--- src/rtl/sequence_generator_pkg.sv ---
// Shared types and width helpers for the serial sequence generator.
package seq_gen_pkg;

  typedef enum logic [1:0] {
    S_IDLE  = 2'd0,
    S_SHIFT = 2'd1,
    S_PAR   = 2'd2,
    S_GAP   = 2'd3
  } state_t;

  localparam int GAP_CNT_W = 4;

  // Bit-counter width for a W-bit word; W >= 2, so $clog2 never yields 0.
  function automatic int cnt_w(input int w);
    return (w > 1) ? $clog2(w) : 1;
  endfunction

endpackage

--- src/rtl/sequence_generator_piso_shift.sv ---
// Parallel-in serial-out register: parallel load, MSB-first shift, shift enable.
module piso_shift #(
  parameter int W = 8
) (
  input  logic         clk,
  input  logic         rst_n,
  input  logic         load,
  input  logic [W-1:0] load_data,
  input  logic         shift_en,
  output logic         dout
);

  logic [W-1:0] sh_q, sh_d;

  always_comb begin
    sh_d = sh_q;
    if (load)          sh_d = load_data;
    else if (shift_en) sh_d = {sh_q[W-2:0], 1'b0};
  end

  always_ff @(posedge clk or negedge rst_n) begin
    if (!rst_n) sh_q <= '0;
    else        sh_q <= sh_d;
  end

  assign dout = sh_q[W-1];

endmodule

--- src/rtl/sequence_generator.sv ---
// Serial bit-pattern transmitter, MSB first, registered outputs.
// Optional feature: define PARITY_EN to append an even-parity bit after each word.
module sequence_generator
  import seq_gen_pkg::*;
#(
  parameter int W   = 8,
  parameter int GAP = 1
) (
  input  logic         clk,
  input  logic         rst_n,
  input  logic [W-1:0] load_data,
  input  logic         load_valid,
  output logic         load_ready,
  output logic         out,
  output logic         out_valid,
  output logic         done,
  output logic         busy
);

  localparam int CNT_W = cnt_w(W);

  state_t               state_q, state_d;
  logic [CNT_W-1:0]     bit_cnt_q, bit_cnt_d;
  logic [GAP_CNT_W-1:0] gap_cnt_q, gap_cnt_d;
  logic                 out_q, out_d;
  logic                 out_valid_q, out_valid_d;
  logic                 done_q, done_d;
  logic                 load_ready_q, load_ready_d;
  logic                 accept, shift_en, sh_bit;

  assign accept = load_valid && load_ready_q && (state_q == S_IDLE);

  // The MSB goes straight to out_q on acceptance, so the shifter holds the remaining bits.
  piso_shift #(.W(W)) u_piso (
    .clk       (clk),
    .rst_n     (rst_n),
    .load      (accept),
    .load_data ({load_data[W-2:0], 1'b0}),
    .shift_en  (shift_en),
    .dout      (sh_bit)
  );

`ifdef PARITY_EN
  logic par_q, par_d;
  always_comb par_d = accept ? ^load_data : par_q;
  always_ff @(posedge clk or negedge rst_n) begin
    if (!rst_n) par_q <= 1'b0;
    else        par_q <= par_d;
  end
`endif

  always_comb begin
    state_d      = state_q;
    bit_cnt_d    = bit_cnt_q;
    gap_cnt_d    = gap_cnt_q;
    out_d        = 1'b0;
    out_valid_d  = 1'b0;
    done_d       = 1'b0;
    load_ready_d = 1'b0;
    shift_en     = 1'b0;
    case (state_q)
      S_IDLE: begin
        if (accept) begin
          state_d     = S_SHIFT;
          bit_cnt_d   = CNT_W'(W - 1);
          out_d       = load_data[W-1];
          out_valid_d = 1'b1;
        end else begin
          load_ready_d = 1'b1;
        end
      end
      S_SHIFT: begin
        if (bit_cnt_q != '0) begin
          shift_en    = 1'b1;
          bit_cnt_d   = bit_cnt_q - 1'b1;
          out_d       = sh_bit;
          out_valid_d = 1'b1;
`ifndef PARITY_EN
          done_d      = (bit_cnt_q == CNT_W'(1));
`endif
        end else begin
`ifdef PARITY_EN
          state_d     = S_PAR;
          out_d       = par_q;
          out_valid_d = 1'b1;
          done_d      = 1'b1;
`else
          if (GAP == 0) begin
            state_d      = S_IDLE;
            load_ready_d = 1'b1;
          end else begin
            state_d   = S_GAP;
            gap_cnt_d = GAP_CNT_W'(GAP - 1);
          end
`endif
        end
      end
      S_PAR: begin
        if (GAP == 0) begin
          state_d      = S_IDLE;
          load_ready_d = 1'b1;
        end else begin
          state_d   = S_GAP;
          gap_cnt_d = GAP_CNT_W'(GAP - 1);
        end
      end
      S_GAP: begin
        if (gap_cnt_q == '0) begin
          state_d      = S_IDLE;
          load_ready_d = 1'b1;
        end else begin
          gap_cnt_d = gap_cnt_q - 1'b1;
        end
      end
      default: state_d = S_IDLE;
    endcase
  end

  always_ff @(posedge clk or negedge rst_n) begin
    if (!rst_n) begin
      state_q      <= S_IDLE;
      bit_cnt_q    <= '0;
      gap_cnt_q    <= '0;
      out_q        <= 1'b0;
      out_valid_q  <= 1'b0;
      done_q       <= 1'b0;
      load_ready_q <= 1'b0;
    end else begin
      state_q      <= state_d;
      bit_cnt_q    <= bit_cnt_d;
      gap_cnt_q    <= gap_cnt_d;
      out_q        <= out_d;
      out_valid_q  <= out_valid_d;
      done_q       <= done_d;
      load_ready_q <= load_ready_d;
    end
  end

  assign out        = out_q;
  assign out_valid  = out_valid_q;
  assign done       = done_q;
  assign load_ready = load_ready_q;
  assign busy       = (state_q != S_IDLE);

endmodule

--- config.mk ---
export PLATFORM = asap7
export DESIGN_NAME = sequence_generator
export DESIGN_NICKNAME = d
export VERILOG_FILES = /design/src/rtl/sequence_generator_pkg.sv /design/src/rtl/sequence_generator_piso_shift.sv /design/src/rtl/sequence_generator.sv
export SDC_FILE = /design/constraint.sdc
export NUM_CORES = 1
export LEC_CHECK = 0
export BUFFER_PORTS_ARGS = -buffer_cell BUFx4_ASAP7_75t_R
export CELL_PAD_IN_SITES_DETAIL_PLACEMENT = 1
export CELL_PAD_IN_SITES_GLOBAL_PLACEMENT = 1
export CORE_ASPECT_RATIO = 1.4
export CORE_UTILIZATION = 25
export CORNER = BC
export CTS_BUF_LIST = BUFx4_ASAP7_75t_R BUFx8_ASAP7_75t_R
export DETAILED_ROUTE_END_ITERATION = 16
export PLACE_DENSITY_LB_ADDON = 0.1
export SYNTH_ARGS = -nofsm -noshare
export SYNTH_HDL_FRONTEND = slang
export SYNTH_SLANG_ARGS = --single-unit
--- constraint.sdc ---
# times in ps, capacitances in fF
create_clock -name clk -period 210 [get_ports clk]
set_input_delay 10.5 -clock clk [delete_from_list [all_inputs] [get_ports clk]]
set_output_delay 10.5 -clock clk [all_outputs]
set_load 1 [all_outputs]
--- asap7_excerpts/config.mk ---
# Excerpt of asap7/config.mk
# The design's config.mk overrides what is set with ?=.
export DONT_USE_CELLS          = *x1p*_ASAP7* *xp*_ASAP7*
export DONT_USE_CELLS          += SDF* ICG*
export IO_PLACER_H             ?= M4
export IO_PLACER_V             ?= M5
export MIN_ROUTING_LAYER       ?= M2
export MIN_CLK_ROUTING_LAYER   ?= M4
export MAX_ROUTING_LAYER       ?= M7
--- asap7_excerpts/tech.lef ---
# Excerpt of asap7/lef/asap7_tech_1x_201209.lef
LAYER M1
  TYPE ROUTING ;
  DIRECTION VERTICAL ;
  PITCH 0.036 ;
  WIDTH 0.018 ;
END M1
LAYER M2
  TYPE ROUTING ;
  DIRECTION HORIZONTAL ;
  WIDTH 0.018 ;
  PITCH 0.045 0.036 ;
END M2
LAYER M3
  TYPE ROUTING ;
  DIRECTION VERTICAL ;
  PITCH 0.036 ;
  WIDTH 0.018 ;
END M3
LAYER M4
  TYPE ROUTING ;
  DIRECTION HORIZONTAL ;
  PITCH 0.048 ;
  WIDTH 0.024 ;
END M4
LAYER M5
  TYPE ROUTING ;
  DIRECTION VERTICAL ;
  PITCH 0.048 ;
  WIDTH 0.024 ;
END M5
LAYER M6
  TYPE ROUTING ;
  DIRECTION HORIZONTAL ;
  PITCH 0.064 ;
  WIDTH 0.032 ;
END M6
LAYER M7
  TYPE ROUTING ;
  DIRECTION VERTICAL ;
  PITCH 0.064 ;
  WIDTH 0.032 ;
  TYPE ROUTING ;
  DIRECTION VERTICAL ;
END M7
# Excerpt of asap7/lef/asap7sc7p5t_28_R_1x_220121a.lef
SITE asap7sc7p5t
  CLASS CORE ;
  SIZE 0.054 BY 0.270 ;
END asap7sc7p5t
--- asap7_excerpts/setRC.tcl ---
# Excerpt of asap7/setRC.tcl
# Resistance in kohm and capacitance in fF, per um of wire. Final timing uses extracted values instead.
set_layer_rc -layer M2 -resistance 4.62311E-02 -capacitance 1.84542E-01
set_layer_rc -layer M3 -resistance 3.63251E-02 -capacitance 1.53955E-01
set_layer_rc -layer M4 -resistance 2.03083E-02 -capacitance 1.89434E-01
set_layer_rc -layer M5 -resistance 1.93005E-02 -capacitance 1.71593E-01
set_layer_rc -layer M6 -resistance 1.18619E-02 -capacitance 1.76146E-01
set_layer_rc -layer M7 -resistance 1.25311E-02 -capacitance 1.47030E-01
set_wire_rc -signal -resistance 3.23151E-02 -capacitance 1.73323E-01
set_wire_rc -clock -resistance 5.13971E-02 -capacitance 1.44549E-01
--- asap7_excerpts/cells.lib ---
/* An excerpt, not the whole library; the values are those that the flow read. Cells: for some kinds
   of gate, the type with the most total area after synthesis of the first run. Some cells of the
   worst setup path after layout of the first run are included. Some of that path's arcs have their
   delay table, with only the index points near the path's slews and loads. Of an arc's conditions,
   only those that set its delay on the path are kept. Further tables are examples, with their first
   few index points only. All files have the units and conditions of the first. Everything else is
   left out. */
/* asap7/lib/NLDM/asap7sc7p5t_AO_RVT_FF_nldm_211120.lib.gz */
library (asap7sc7p5t_AO_RVT_FF_nldm_211120) {
  delay_model : table_lookup;
  capacitive_load_unit (1,ff);
  leakage_power_unit : "1pW";
  time_unit : "1ps";
  voltage_unit : "1V";
  input_threshold_pct_fall : 50;
  input_threshold_pct_rise : 50;
  nom_temperature : 0;
  nom_voltage : 0.77;
  output_threshold_pct_fall : 50;
  output_threshold_pct_rise : 50;
  slew_lower_threshold_pct_fall : 10;
  slew_lower_threshold_pct_rise : 10;
  slew_upper_threshold_pct_fall : 90;
  slew_upper_threshold_pct_rise : 90;
  operating_conditions (PVT_0P77V_0C) {
    process : 1;
    temperature : 0;
    voltage : 0.77;
  }
  lu_table_template (delay_template_7x7_x1) {
    variable_1 : input_net_transition;
    variable_2 : total_output_net_capacitance;
  }
  cell (AO221x2_ASAP7_75t_R) {
    area : 0.16038;
    pin (Y) {
      direction : output;
      function : "(A1 * A2) + (B1 * B2) + (C)";
      timing () {
        related_pin : "B1";
        timing_sense : positive_unate;
        timing_type : combinational;
        when : "(A1 * !A2 * B2 * !C)";
        cell_rise (delay_template_7x7_x1) {
          index_1 ("10, 20, 40");
          index_2 ("1.44, 2.88");
          values ( \
            "22.2951, 25.3573", \
            "25.2001, 28.1373", \
            "30.2752, 33.2669" \
          );
        }
      }
    }
    pin (A1) {
      direction : input;
      capacitance : 0.523944;
    }
    pin (A2) {
      direction : input;
      capacitance : 0.489429;
    }
    pin (B1) {
      direction : input;
      capacitance : 0.570629;
    }
    pin (B2) {
      direction : input;
      capacitance : 0.537131;
    }
    pin (C) {
      direction : input;
      capacitance : 0.533998;
    }
  }
  cell (AO22x1_ASAP7_75t_R) {
    area : 0.13122;
    leakage_power () {
      value : 71.8776;
    }
    pin (Y) {
      direction : output;
      function : "(A1 * A2) + (B1 * B2)";
    }
    pin (A1) {
      direction : input;
      capacitance : 0.415121;
    }
    pin (A2) {
      direction : input;
      capacitance : 0.451093;
    }
    pin (B1) {
      direction : input;
      capacitance : 0.439486;
    }
    pin (B2) {
      direction : input;
      capacitance : 0.466129;
    }
  }
}
/* asap7/lib/NLDM/asap7sc7p5t_INVBUF_RVT_FF_nldm_220122.lib.gz */
library (asap7sc7p5t_INVBUF_RVT_FF_nldm_211120) {
  power_lut_template (power_template_7x7_x1) {
    variable_1 : input_transition_time;
    variable_2 : total_output_net_capacitance;
  }
  cell (INVx1_ASAP7_75t_R) {
    area : 0.04374;
    leakage_power () {
      value : 32.6162;
    }
    pin (Y) {
      direction : output;
      function : "!A";
      internal_power () {
        related_pin : "A";
        rise_power (power_template_7x7_x1) {
          index_1 ("5, 10, 20");
          index_2 ("0.72, 1.44");
          values ( \
            "0.156114, 0.160783", \
            "0.150311, 0.153121", \
            "0.152338, 0.153436" \
          );
        }
      }
    }
    pin (A) {
      direction : input;
      capacitance : 0.683716;
    }
  }
}
/* asap7/lib/NLDM/asap7sc7p5t_SIMPLE_RVT_FF_nldm_211120.lib.gz */
library (asap7sc7p5t_SIMPLE_RVT_FF_nldm_250407) {
  lu_table_template (delay_template_7x7) {
    variable_1 : input_net_transition;
    variable_2 : total_output_net_capacitance;
  }
  cell (AND2x4_ASAP7_75t_R) {
    area : 0.1458;
    pin (Y) {
      direction : output;
      function : "(A * B)";
      timing () {
        related_pin : "B";
        timing_sense : positive_unate;
        timing_type : combinational;
        cell_rise (delay_template_7x7) {
          index_1 ("20, 40, 80");
          index_2 ("2.88, 5.76, 11.52");
          values ( \
            "18.0845, 20.5913, 24.9055", \
            "21.4356, 23.9774, 28.3677", \
            "25.8018, 28.368, 32.7724" \
          );
        }
      }
    }
    pin (A) {
      direction : input;
      capacitance : 1.12829;
    }
    pin (B) {
      direction : input;
      capacitance : 1.0873;
    }
  }
  cell (AND3x1_ASAP7_75t_R) {
    area : 0.08748;
    pin (Y) {
      direction : output;
      function : "(A * B * C)";
      timing () {
        related_pin : "B";
        timing_sense : positive_unate;
        timing_type : combinational;
        cell_rise (delay_template_7x7) {
          index_1 ("20, 40, 80");
          index_2 ("0.72, 1.44, 2.88, 5.76");
          values ( \
            "19.5793, 22.1907, 26.653, 34.652", \
            "22.2795, 24.9614, 29.5257, 37.6974", \
            "26.2325, 28.9676, 33.5729, 41.7565" \
          );
        }
      }
    }
    pin (A) {
      direction : input;
      capacitance : 0.653322;
    }
    pin (B) {
      direction : input;
      capacitance : 0.612447;
    }
    pin (C) {
      direction : input;
      capacitance : 0.645417;
    }
  }
  cell (OR3x1_ASAP7_75t_R) {
    area : 0.08748;
    pin (Y) {
      direction : output;
      function : "(A) + (B) + (C)";
      timing () {
        related_pin : "C";
        timing_sense : positive_unate;
        timing_type : combinational;
        cell_rise (delay_template_7x7) {
          index_1 ("10, 20, 40");
          index_2 ("5.76, 11.52");
          values ( \
            "26.1108, 41.2496", \
            "28.5118, 43.6501", \
            "31.6035, 46.7855" \
          );
        }
      }
    }
    pin (A) {
      direction : input;
      capacitance : 0.653695;
    }
    pin (B) {
      direction : input;
      capacitance : 0.613187;
    }
    pin (C) {
      direction : input;
      capacitance : 0.646268;
    }
  }
}
/* asap7/lib/NLDM/asap7sc7p5t_SEQ_RVT_FF_nldm_220123.lib */
library (asap7sc7p5t_SEQ_RVT_FF_nldm_220123) {
  lu_table_template (delay_template_7x7) {
    variable_1 : input_net_transition;
    variable_2 : total_output_net_capacitance;
  }
  power_lut_template (passive_power_template_7x1) {
    variable_1 : input_transition_time;
  }
  cell (DFFASRHQNx1_ASAP7_75t_R) {
    area : 0.37908;
    leakage_power () {
      value : 190.671;
    }
    pin (QN) {
      direction : output;
      function : "IQN";
      timing () {
        related_pin : "CLK";
        timing_sense : non_unate;
        timing_type : rising_edge;
        cell_rise (delay_template_7x7) {
          index_1 ("10, 20");
          index_2 ("5.76, 11.52");
          values ( \
            "57.5094, 74.0094", \
            "60.2201, 76.7139" \
          );
        }
      }
    }
    pin (CLK) {
      direction : input;
      capacitance : 0.503152;
      internal_power () {
        when : "(!D * !RESETN * !SETN * !QN)";
        rise_power (passive_power_template_7x1) {
          index_1 ("5, 10");
          values ( \
            "0.3345, 0.32966" \
          );
        }
      }
    }
    pin (D) {
      direction : input;
      capacitance : 0.623429;
    }
    pin (RESETN) {
      direction : input;
      capacitance : 0.802909;
    }
    pin (SETN) {
      direction : input;
      capacitance : 1.16446;
    }
    ff (IQN,IQNN) {
      clear : "!SETN";
      clocked_on : "CLK";
      next_state : "!D";
      preset : "!RESETN";
    }
  }
}
After elaboration in Yosys (flattened, before gate mapping)
Cells that the tools add are included.
W data, S select, Z words.
- reductions and logical operators: 12
- mux-type cells: 24
- add/subtract/negate cells: 2
- equal/unequal tests: 9
- operators by type and width (kind ; number):
    $mux W8 ; 2
    $pmux W4 S3 ; 1
    $ne A2 B2 Y1 const B ; 5
    $mux W1 ; 9
    $reduce_and A3 Y1 ; 3
    $mux W4 ; 2
    $pmux W2 S4 ; 1
    $mux W2 ; 3
    $mux W3 ; 2
    $pmux W1 S2 ; 3
    $pmux W3 S2 ; 1
    $reduce_bool A2 Y1 ; 3
    $reduce_bool A3 Y1 ; 2
    $eq A2 B2 Y1 const B ; 2
    $logic_not A4 Y1 ; 1
    $sub A4 B1 Y4 const B ; 1
    $eq A3 B1 Y1 const B ; 1
    $sub A3 B1 Y3 const B ; 1
    $eq A2 B1 Y1 const B ; 1
    $logic_and A1 B1 Y1 ; 2
    $logic_not A2 Y1 ; 1
- bits of input ports: 11
- logic and storage cells: 55
- output and inout bits: 5
- bits in registers: 21

Depth between registers and ports, before layout
Gate-level depths: netlist of the first run.
- depth in word-level cells: 5
- gate-level depth with buffers: 6
- depth with buffers taken out: 5

Hierarchy
Synthesis of the first run repeated with hierarchy kept, for this count alone.
- cells, all modules: 107
- area, all modules: 15.513 µm²
- by module, submodules not included (module ; sequential area each (µm²) ; area an instance (µm²) ; cells an instance ; instances):
    sequence_generator ; 4.928 ; 9.287 ; 65 ; 1
    piso_shift ; 3.033 ; 6.226 ; 42 ; 1

Least setup slack after synthesis of the first run
No wires, ideal clock.
- kind: register to register
- start point: register bit_cnt_q[1]
- end point: register u_piso.sh_q[4]
- cell stages (with the launch flop): 6
- slack: 49.7 ps
- library setup time: 14.9 ps
- path buffers: 1
- data required time: 195.1 ps
- period minus slack after synthesis: 160.3 ps
- arrival: 145.5 ps
- path through: DFFASRHQNx1 -> AND3x1 -> OR3x1 -> BUFx3 -> AND2x4 -> AO221x2
- cells in the longest elaborated chain, start to end: 4
- ends and longest elaborated chain (item ; RTL line ; text):
    start, declared ; sequence_generator.sv:23 ; logic [CNT_W-1:0] bit_cnt_q, bit_cnt_d;
    start signal, assigned ; sequence_generator.sv:130 ; bit_cnt_q <= bit_cnt_d;
    $reduce_bool A3 Y1 ; sequence_generator.sv:73 ; if (bit_cnt_q != '0) begin
    $mux W1 ; sequence_generator.sv:73 ;
    $mux W1 ; sequence_generator.sv:61 ; case (state_q)
    $reduce_bool A2 Y1 (no source line) ; n/a ;
    end signal, assigned ; sequence_generator_piso_shift.sv:22 ; if (!rst_n) sh_q <= '0;
    end signal, assigned ; sequence_generator_piso_shift.sv:23 ; else sh_q <= sh_d;
    end, declared ; sequence_generator_piso_shift.sv:13 ; logic [W-1:0] sh_q, sh_d;
Every way passes these cells.
A chain may end at the register's enable or synchronous reset.

Worst setup path in the final report of the first run
Ends and elaborated chain as after synthesis.

Use of the excerpt's cells after synthesis of the first run
- instances and area (library cell ; number ; area (µm²)):
    DFFASRHQNx1 ; 20 ; 7.582
    INVx1 ; 19 ; 0.831
    AO22x1 ; 6 ; 0.787
    AND3x1 ; 8 ; 0.700
    AND2x4 ; 2 ; 0.292
    AO221x2 ; 1 ; 0.160
    OR3x1 ; 1 ; 0.087
    types not in the excerpt (18) ; 39 ; 3.937
    all cells ; 96 ; 14.376

Slew, load and delay along the final worst setup path of the first run
With extracted wires. A load is pins plus wire; the timer also models wire resistance, so a delay can differ from the table's value at that load.
- kind: register to register
- launch clock arrival: 38.0 ps
- arcs (library cell ; timing arc ; edges ; input wire delay (ps) ; slew at the input (ps) ; load capacitance (fF) ; arc delay (ps)):
    DFFASRHQNx1 ; CLK->QN ; rise->rise ; 0.0 ; 16.5 ; 5.89 ; 59.2
    AND3x1 ; B->Y ; rise->rise ; 1.0 ; 45.7 ; 1.61 ; 26.0
    OR3x1 ; C->Y ; rise->rise ; 0.2 ; 15.0 ; 7.48 ; 31.0
    AND2x4 ; B->Y ; rise->rise ; 1.2 ; 49.3 ; 5.32 ; 24.4
    AO221x2 ; B1->Y ; rise->rise ; 0.8 ; 13.3 ; 0.76 ; 21.8
- arrival: 203.6 ps
- data required time: 237.1 ps
- slack: 33.5 ps

==> flow_summary_export.csv, run 1 <==
group,metric,value,unit
sta,fin_crit,177,ps
sta,setup_viol,0,
setup_path,cp_num_cells,4,
setup_path,r2r_cells,4,
floorplanning,initial_utilization,26.1,%
route,dr.pass1.iters,2,
cells_and_area,fin_cells,203,
setup_path,worstSetupPathType,"reg2reg",
global_route,grt_pass1_vias,1007,
clock_network,clockRootBuffer,"BUFx4",
synth,ys.flop_type,"DFFASRHQNx1",
synth,synth_xor_area_share,0,%
floorplanning,core,55.1,sq um
global_route,overflow,0,
run_status,status,"completed",
setup_path,cp_slowest_cell,"DFFASRHQNx1",
clock_network,ctsHoldBuffers,8,
floorplanning,fp.dieH,11.0,um
placed_design,dp.cells,192,
setup_path,crit_fanout,7,
placed_design,port_buffers,15,
sta,fin_crit_sh,84.1,%
clock_network,clkTransAtPathRegs,17,ps
setup_path,crit_chain,"AND3x1 -> OR3x1 -> AND2x4 -> AO221x2",
cells_and_area,diodes,0,
sta,maxSlewViolCount,0,
sta,fmax,5660,MHz
setup_path,cpLargestDelayFamily,"simple AND/OR/NAND/NOR gates",
synth,synth_comb_area_leader,"compound AO/OA/AOI/OAI gates",
synth,synthTopCellsByArea,"DFFASRHQNx1 (53%), INVx1 (5.8%), AO22x1 (5.5%), AND3x1 (4.9%), AO21x1 (4.9%)",
placed_design,gp_congestion,0.483,
sta,finClkSkew,1.83,ps
synth,avgSynthCellArea,0.150,sq um
global_route,track_usage,3.84,%
synth,syn_area,14.4,sq um
route,drc,0,
cells_and_area,area_growth,33.8,%
sta,relSlewSlack,79.3,%
floorplanning,num_rows,32,
clock_network,cts-htree-levels,1,
cells_and_area,final_util,34.9,%
clock_network,cts_tree,"done",
sta,hold_viol,0,
clock_network,cts.sinks,20,
route,drt_iter0_drc,46,
cells_and_area,fillers,339,
setup_path,cp_data_required_time,237,ps
pwr,powerDensity,33400,nW/um^2
clock_network,cts_setup_buffers,0,
setup_path,slowest_delay,59,ps
pwr,finalPower,0.643,mW
global_route,grt_max_degree,21,
synth,synth_cell_types,25,
clock_network,cts_made_buffers,3,
global_route,grt_first_pass_wirelength,440,um
synth,seq_area_frac_synth,52.7,%
pwr,leakagePower,8.31,nW
clock_network,clockBufferDepth,2,
route,viasPerCell,4.75,
job,max_cap_viol_count,0,
synth,ys_ff_latch,20,
synth,synth_cells,96,
pwr,vdd_drop_max,4390,uV
sta,worst_pin_slew,66.2,ps
min_path,hold_class,"in2reg",
synth,synth-compound-area-share,21.0,%
floorplanning,die_area,92.2,sq um
synth,yosys_warnings,1,
sta,rsz0062_at_grt,"no",
placed_design,dp_hpwl,207,um
clock_network,cts_resized,0,
floorplanning,ios,16,
route,routed_wl,267,um
setup_path,cp.arrival,204,ps
synth,async_reset_ff_share,100,%
floorplanning,die_w,8.41,um
cells_and_area,nets,152,
synth,synth_fa_ha_area_share,0,%
setup_path,cp-start-kind,"flip-flop",
route,wl_per_cell,1.32,um
synth,synth_top_area_share,52.7,%
synth,yosys.area.top_type,"DFFASRHQNx1",
route,ant_nets,0,
setup_path,cp_num_buf_inv,0,
cells_and_area,final_layout_size_suffix_gt1_share,28.1,%
sta,tns,0,ps
setup_path,end_kind,"flip-flop",
min_path,hold_depth,3,
clock_network,clkLatencyLatePin,38,ps
route,vias,965,
synth,synth_simple_gate_area_share,17.0,%
==> tightest hold or removal path, cell delays in order <==
cell and delay [ps]:
BUFx2 10, BUFx4 17, AO21x1 15
==> flip-flops by register name, indices dropped and copies added (netlist names) <==
register     count
bit_cnt_q        3
done             1
gap_cnt_q        4
load_ready       1
out              1
out_valid        1
state_q          2
u_piso.sh_q      7
==> worst paths after layout <==
kind / from / end / slack, ps
worst min-delay path: load_data[0] / u_piso.sh_q[1]$_DFFE_PN0P_ / 1
worst max register to register: bit_cnt_q[1]$_DFFE_PN0P_ / u_piso.sh_q[4]$_DFFE_PN0P_ / 33
min in group asynchronous: rst_n / u_piso.sh_q[5]$_DFFE_PN0P_ / 7
worst max-delay path: bit_cnt_q[1]$_DFFE_PN0P_ / u_piso.sh_q[4]$_DFFE_PN0P_ / 33
max in group asynchronous: rst_n / bit_cnt_q[2]$_DFFE_PN0P_ / 190
worst min register to register: gap_cnt_q[1]$_DFFE_PN0P_ / gap_cnt_q[1]$_DFFE_PN0P_ / 42
==> cells in the mapped netlist (all sizes together), types with 2 or more instances <==
| master | number |
|---|---|
| INV | 20 |
| NOR2 | 4 |
| OA21 | 4 |
| DFFASRHQN | 20 |
| AND2 | 3 |
| AO22 | 6 |
| NAND2 | 5 |
| AND3 | 8 |
| OR3 | 2 |
| AOI21 | 5 |
| BUF | 3 |
| AO21 | 8 |
==> kinds of logic (layout without fill, tap and decap cells) <==
logic type      Yosys count  in the layout
simple gates             25             25
flops                    20             20
compound gates           27             27
buf+inv                  23             47
other cells               1             20
==> layout make-up <==
type / instances / area (sq um) / area share, %
Clock buffer: 3 / 0.306 / 1.59
Sequential cell: 20 / 7.58 / 39.4
Multi-Input combinational cell: 52 / 5.47 / 28.4
Tap cell: 64 / 1.87 / 9.70
Inverter: 20 / 0.933 / 4.85
Timing Repair Buffer: 24 / 2.20 / 11.4
Tie cell: 20 / 0.875 / 4.55
==> layer usage <==
metal / global-route usage, % / wire (um) / part of all wire [%]
M3: 7.83 / 141 / 53
M4: 1.20 / 13 / 4.9
M5: 1.91 / 10 / 3.7
M7: 0 / 0 / 0
M6: 0 / 0 / 0
M2: 7.81 / 101 / 38
==> stage by stage <==
stage                     area, sq um  worst slack (ps)  hold slack, ps
after floorplan                  15.2              49.7           -6.40
after detailed placement         18.3              34.9            19.6
after CTS                        19.2              33.7           0.687
final                            19.2              33.5            1.20
after global placement           18.3              36.1            19.4
after global routing             19.2              28.2           0.687
==> placed cells by master (no fill, tap or decap), drive strengths merged, types with 2 or more instances in the layout <==
cell type and n:
BUF 27, DFFASRHQN 20, TIEHI 20, INV 20, AND3 8, AO21 8
AO22 6, NAND2 5, AOI21 5, NOR2 4, OA21 4, AND2 3
OR3 2
==> report_power, final <==
part | internal (mW) | total, mW | switching, mW
Clock | 0.0346 | 0.0785 | 0.0440
Combinational | 0.164 | 0.317 | 0.153
Sequential | 0.204 | 0.247 | 0.0435
No activity file was read; power rests on OpenSTA's default activity.
==> run 2, diff against run 1 <==
- ABC_AREA: default -> 1
- clock period: 210 -> 180 ps (I/O delays scaled with it)
==> run 2 against run 1 <==
Routed wire length rose by 20%. Combinational power increased by 75%. Clock-buffer cell count up 1. Die area up 16%. Via count increased by 21%. Total power is 51% higher. Sequential share of layout area shrank 7.6 points. Highest routed layer unchanged.
==> flow_summary_export.csv, run 2 <==
group,metric,value,unit
run_status,status,"completed",
clock_network,cts-htree-levels,1,
cells_and_area,diodes,0,
synth,ys_ff_latch,20,
floorplanning,initial_utilization,25.6,%
floorplanning,fp.dieH,11.8,um
route,routed_wl,320,um
placed_design,port_buffers,15,
synth,synth_cell_types,20,
cells_and_area,final_layout_size_suffix_gt1_share,27.4,%
floorplanning,die_area,107,sq um
global_route,track_usage,4.22,%
pwr,vdd_drop_max,6300,uV
clock_network,cts_resized,0,
synth,synth_cells,128,
route,vias,1169,
cells_and_area,multi_input_area,8.35,sq um
pwr,leakagePower,11.1,nW
synth,syn_area,17.3,sq um
global_route,grt_max_degree,21,
cells_and_area,largest_register_ffs,7,
sta,hold_viol,0,
setup_path,crit_fanout,6,
placed_design,dp.cells,241,
placed_design,dp_hpwl,264,um
clock_network,cts_setup_buffers,0,
sta,whs,4.35,ps
clock_network,cts_made_buffers,3,
route,drc,0,
cells_and_area,area_growth,37.5,%
sta,rsz0062_at_grt,"no",
setup_path,cp_slowest_cell,"DFFASRHQNx1",
synth,synthTopCellsByArea,"DFFASRHQNx1 (44%), NAND2x1 (12%), OAI21x1 (8.1%), NOR2x1 (7.6%), INVx1 (6.8%)",
clock_network,clockBufferDepth,2,
synth,yosys.cell_count.top_type,"INVx1",
synth,yosys_warnings,1,
setup_path,cpMostUsedCell,"NOR2x1",
setup_path,end_kind,"flip-flop",
cells_and_area,final_cell_mix,"INVx1 (27), NAND2x1 (24), DFFASRHQNx1 (20), TIEHIx1 (20), BUFx4 (18)",
setup_path,cp_data_required_time,207,ps
route,wl_per_cell,1.24,um
sta,relSlewSlack,78.7,%
clock_network,clkLatencyLatePin,39,ps
clock_network,clockRootBuffer,"BUFx4",
cells_and_area,fillers,421,
setup_path,cpLargestDelayFamily,"simple AND/OR/NAND/NOR gates",
pwr,powerDensity,40600,nW/um^2
floorplanning,ios,16,
sta,fin_crit,170,ps
route,ant_nets,0,
setup_path,worstSetupPathType,"reg2reg",
sta,fin_crit_sh,94.3,%
clock_network,cts.sinks,20,
route,dr.pass1.iters,2,
clock_network,ctsHoldBuffers,13,
sta,fmax,5890,MHz
cells_and_area,regArea,7.58,sq um
setup_path,slowest_delay,62,ps
global_route,grt_pass1_vias,1269,
placed_design,gp_congestion,0.516,
synth,ys.flop_type,"DFFASRHQNx1",
floorplanning,num_rows,36,
cells_and_area,regMostFlops,"u_piso.sh_q",
sta,tns,0,ps
placed_design,dp_slack,11.0,ps
sta,layout_setup_ws,10.3,ps
setup_path,regToRegSetupSlack,10,ps
cells_and_area,final_util,35.2,%
sta,finClkSkew,1.81,ps
sta,worst_pin_slew,68.3,ps
sta,setup_viol,0,
global_route,overflow,0,
cells_and_area,final_common_cell,"INVx1",
synth,yosys.area.top_type,"DFFASRHQNx1",
synth,synth_top_area_share,43.8,%
cells_and_area,nets,198,
setup_path,cp.arrival,196,ps
global_route,grt_first_pass_wirelength,568,um
cells_and_area,fin_cells,258,
clock_network,clkTransAtPathRegs,18,ps
synth,synthTopCellsByCount,"INVx1 (27), NAND2x1 (24), DFFASRHQNx1 (20), NOR2x1 (15), OAI21x1 (12)",
cells_and_area,reg.largest.list,"u_piso.sh_q (7), gap_cnt_q (4), bit_cnt_q (3)",
clock_network,cts_tree,"done",
synth,async_reset_ff_share,100,%
setup_path,cp_num_buf_inv,0,
setup_path,cp-start-kind,"flip-flop",
synth,avgSynthCellArea,0.135,sq um
synth,seq_area_frac_synth,43.8,%
route,drt_iter0_drc,2,
sta,maxSlewViolCount,0,
min_path,hold_class,"in2async",
job,max_cap_viol_count,0,
floorplanning,die_w,9.03,um
setup_path,crit_chain,"NAND2x2 -> NOR2x1 -> NOR2x1 -> AOI21x1 -> NAND2x1",
floorplanning,core,67.7,sq um
route,viasPerCell,4.53,
==> run 2: cell count changes after synthesis, sizes merged, moves of 2 or more <==
cell | previous run | this run
OR3 | 2 | 0
NOR2 | 4 | 18
AND3 | 8 | 2
AO22 | 6 | 1
BUF | 3 | 0
NAND3 | 1 | 3
AOI21 | 5 | 9
INV | 20 | 29
NAND2 | 5 | 27
AO21 | 8 | 0
OA21 | 4 | 0
OAI21 | 1 | 12
==> run 2: cell type report <==
cell class              instances  share of cell area (%)
multi-input cells              78                    35.1
tie cells                      20                    3.67
repair buffers                 35                    13.0
clock buffers                   4                    2.02
flip-flops and latches         20                    31.8
inverters                      29                    5.63
well taps                      72                    8.81
==> run 2: worst register-to-register path: cells and delay by family (launching register included) <==
| family | cells | stage delay, ps |
|---|---|---|
| compound gates | 1 | 10 |
| flops | 1 | 62 |
| simple gates | 4 | 85 |
==> run 2: worst paths after layout <==
path	start	endpoint	depth (start not counted)
min in group clk	load_data[0]	u_piso.sh_q[1]$_DFFE_PN0P_	5
max in group asynchronous	rst_n	u_piso.sh_q[3]$_DFFE_PN0P_	3
hold / removal	rst_n	done$_DFF_PN0_	3
setup reg to reg	state_q[0]$_DFFE_PN0P_	u_piso.sh_q[3]$_DFFE_PN0P_	5
setup / recovery	state_q[0]$_DFFE_PN0P_	u_piso.sh_q[3]$_DFFE_PN0P_	5
hold reg to reg	u_piso.sh_q[1]$_DFFE_PN0P_	u_piso.sh_q[1]$_DFFE_PN0P_	1
==> run 2: power breakdown <==
part,switching (mW),internal (mW),total (mW),leakage (nW)
clock,0.0550,0.0650,0.120,0.381
sequential,0.0541,0.239,0.293,2.18
combinational,0.345,0.210,0.554,8.54
==> run 2: kinds of logic (layout without fill, tap and decap cells) <==
logic type / after synthesis / count (layout) / share of synthesized area, %
buffers and inverters: 29 / 68 / 7.74
other: 1 / 20 / 0.253
DFF: 20 / 20 / 43.8
and+or+nand+nor: 54 / 54 / 31.6
AOI/OAI and AO/OA: 24 / 24 / 16.6
==> run 2: stage by stage <==
step                      total power, mW  cell area (sq um)
after floorplan                     0.718               18.2
after detailed placement            0.853               22.4
after global placement              0.848               22.4
after CTS                           0.979               23.8
final                               0.968               23.8
after global routing                 1.01               23.8
==> run 2: metal layers <==
metal | share of wire [%] | GRT usage [%] | vias up | wire [um]
M4 | 4.7 | 1.39 | 9 | 15
M3 | 54 | 9.30 | 30 | 174
M1 | - | - | 484 | -
M2 | 39 | 8.54 | 646 | 124
M7 | 0 | 0 | - | 0
M5 | 1.9 | 1.21 | 0 | 6
M6 | 0 | 0 | 0 | 0
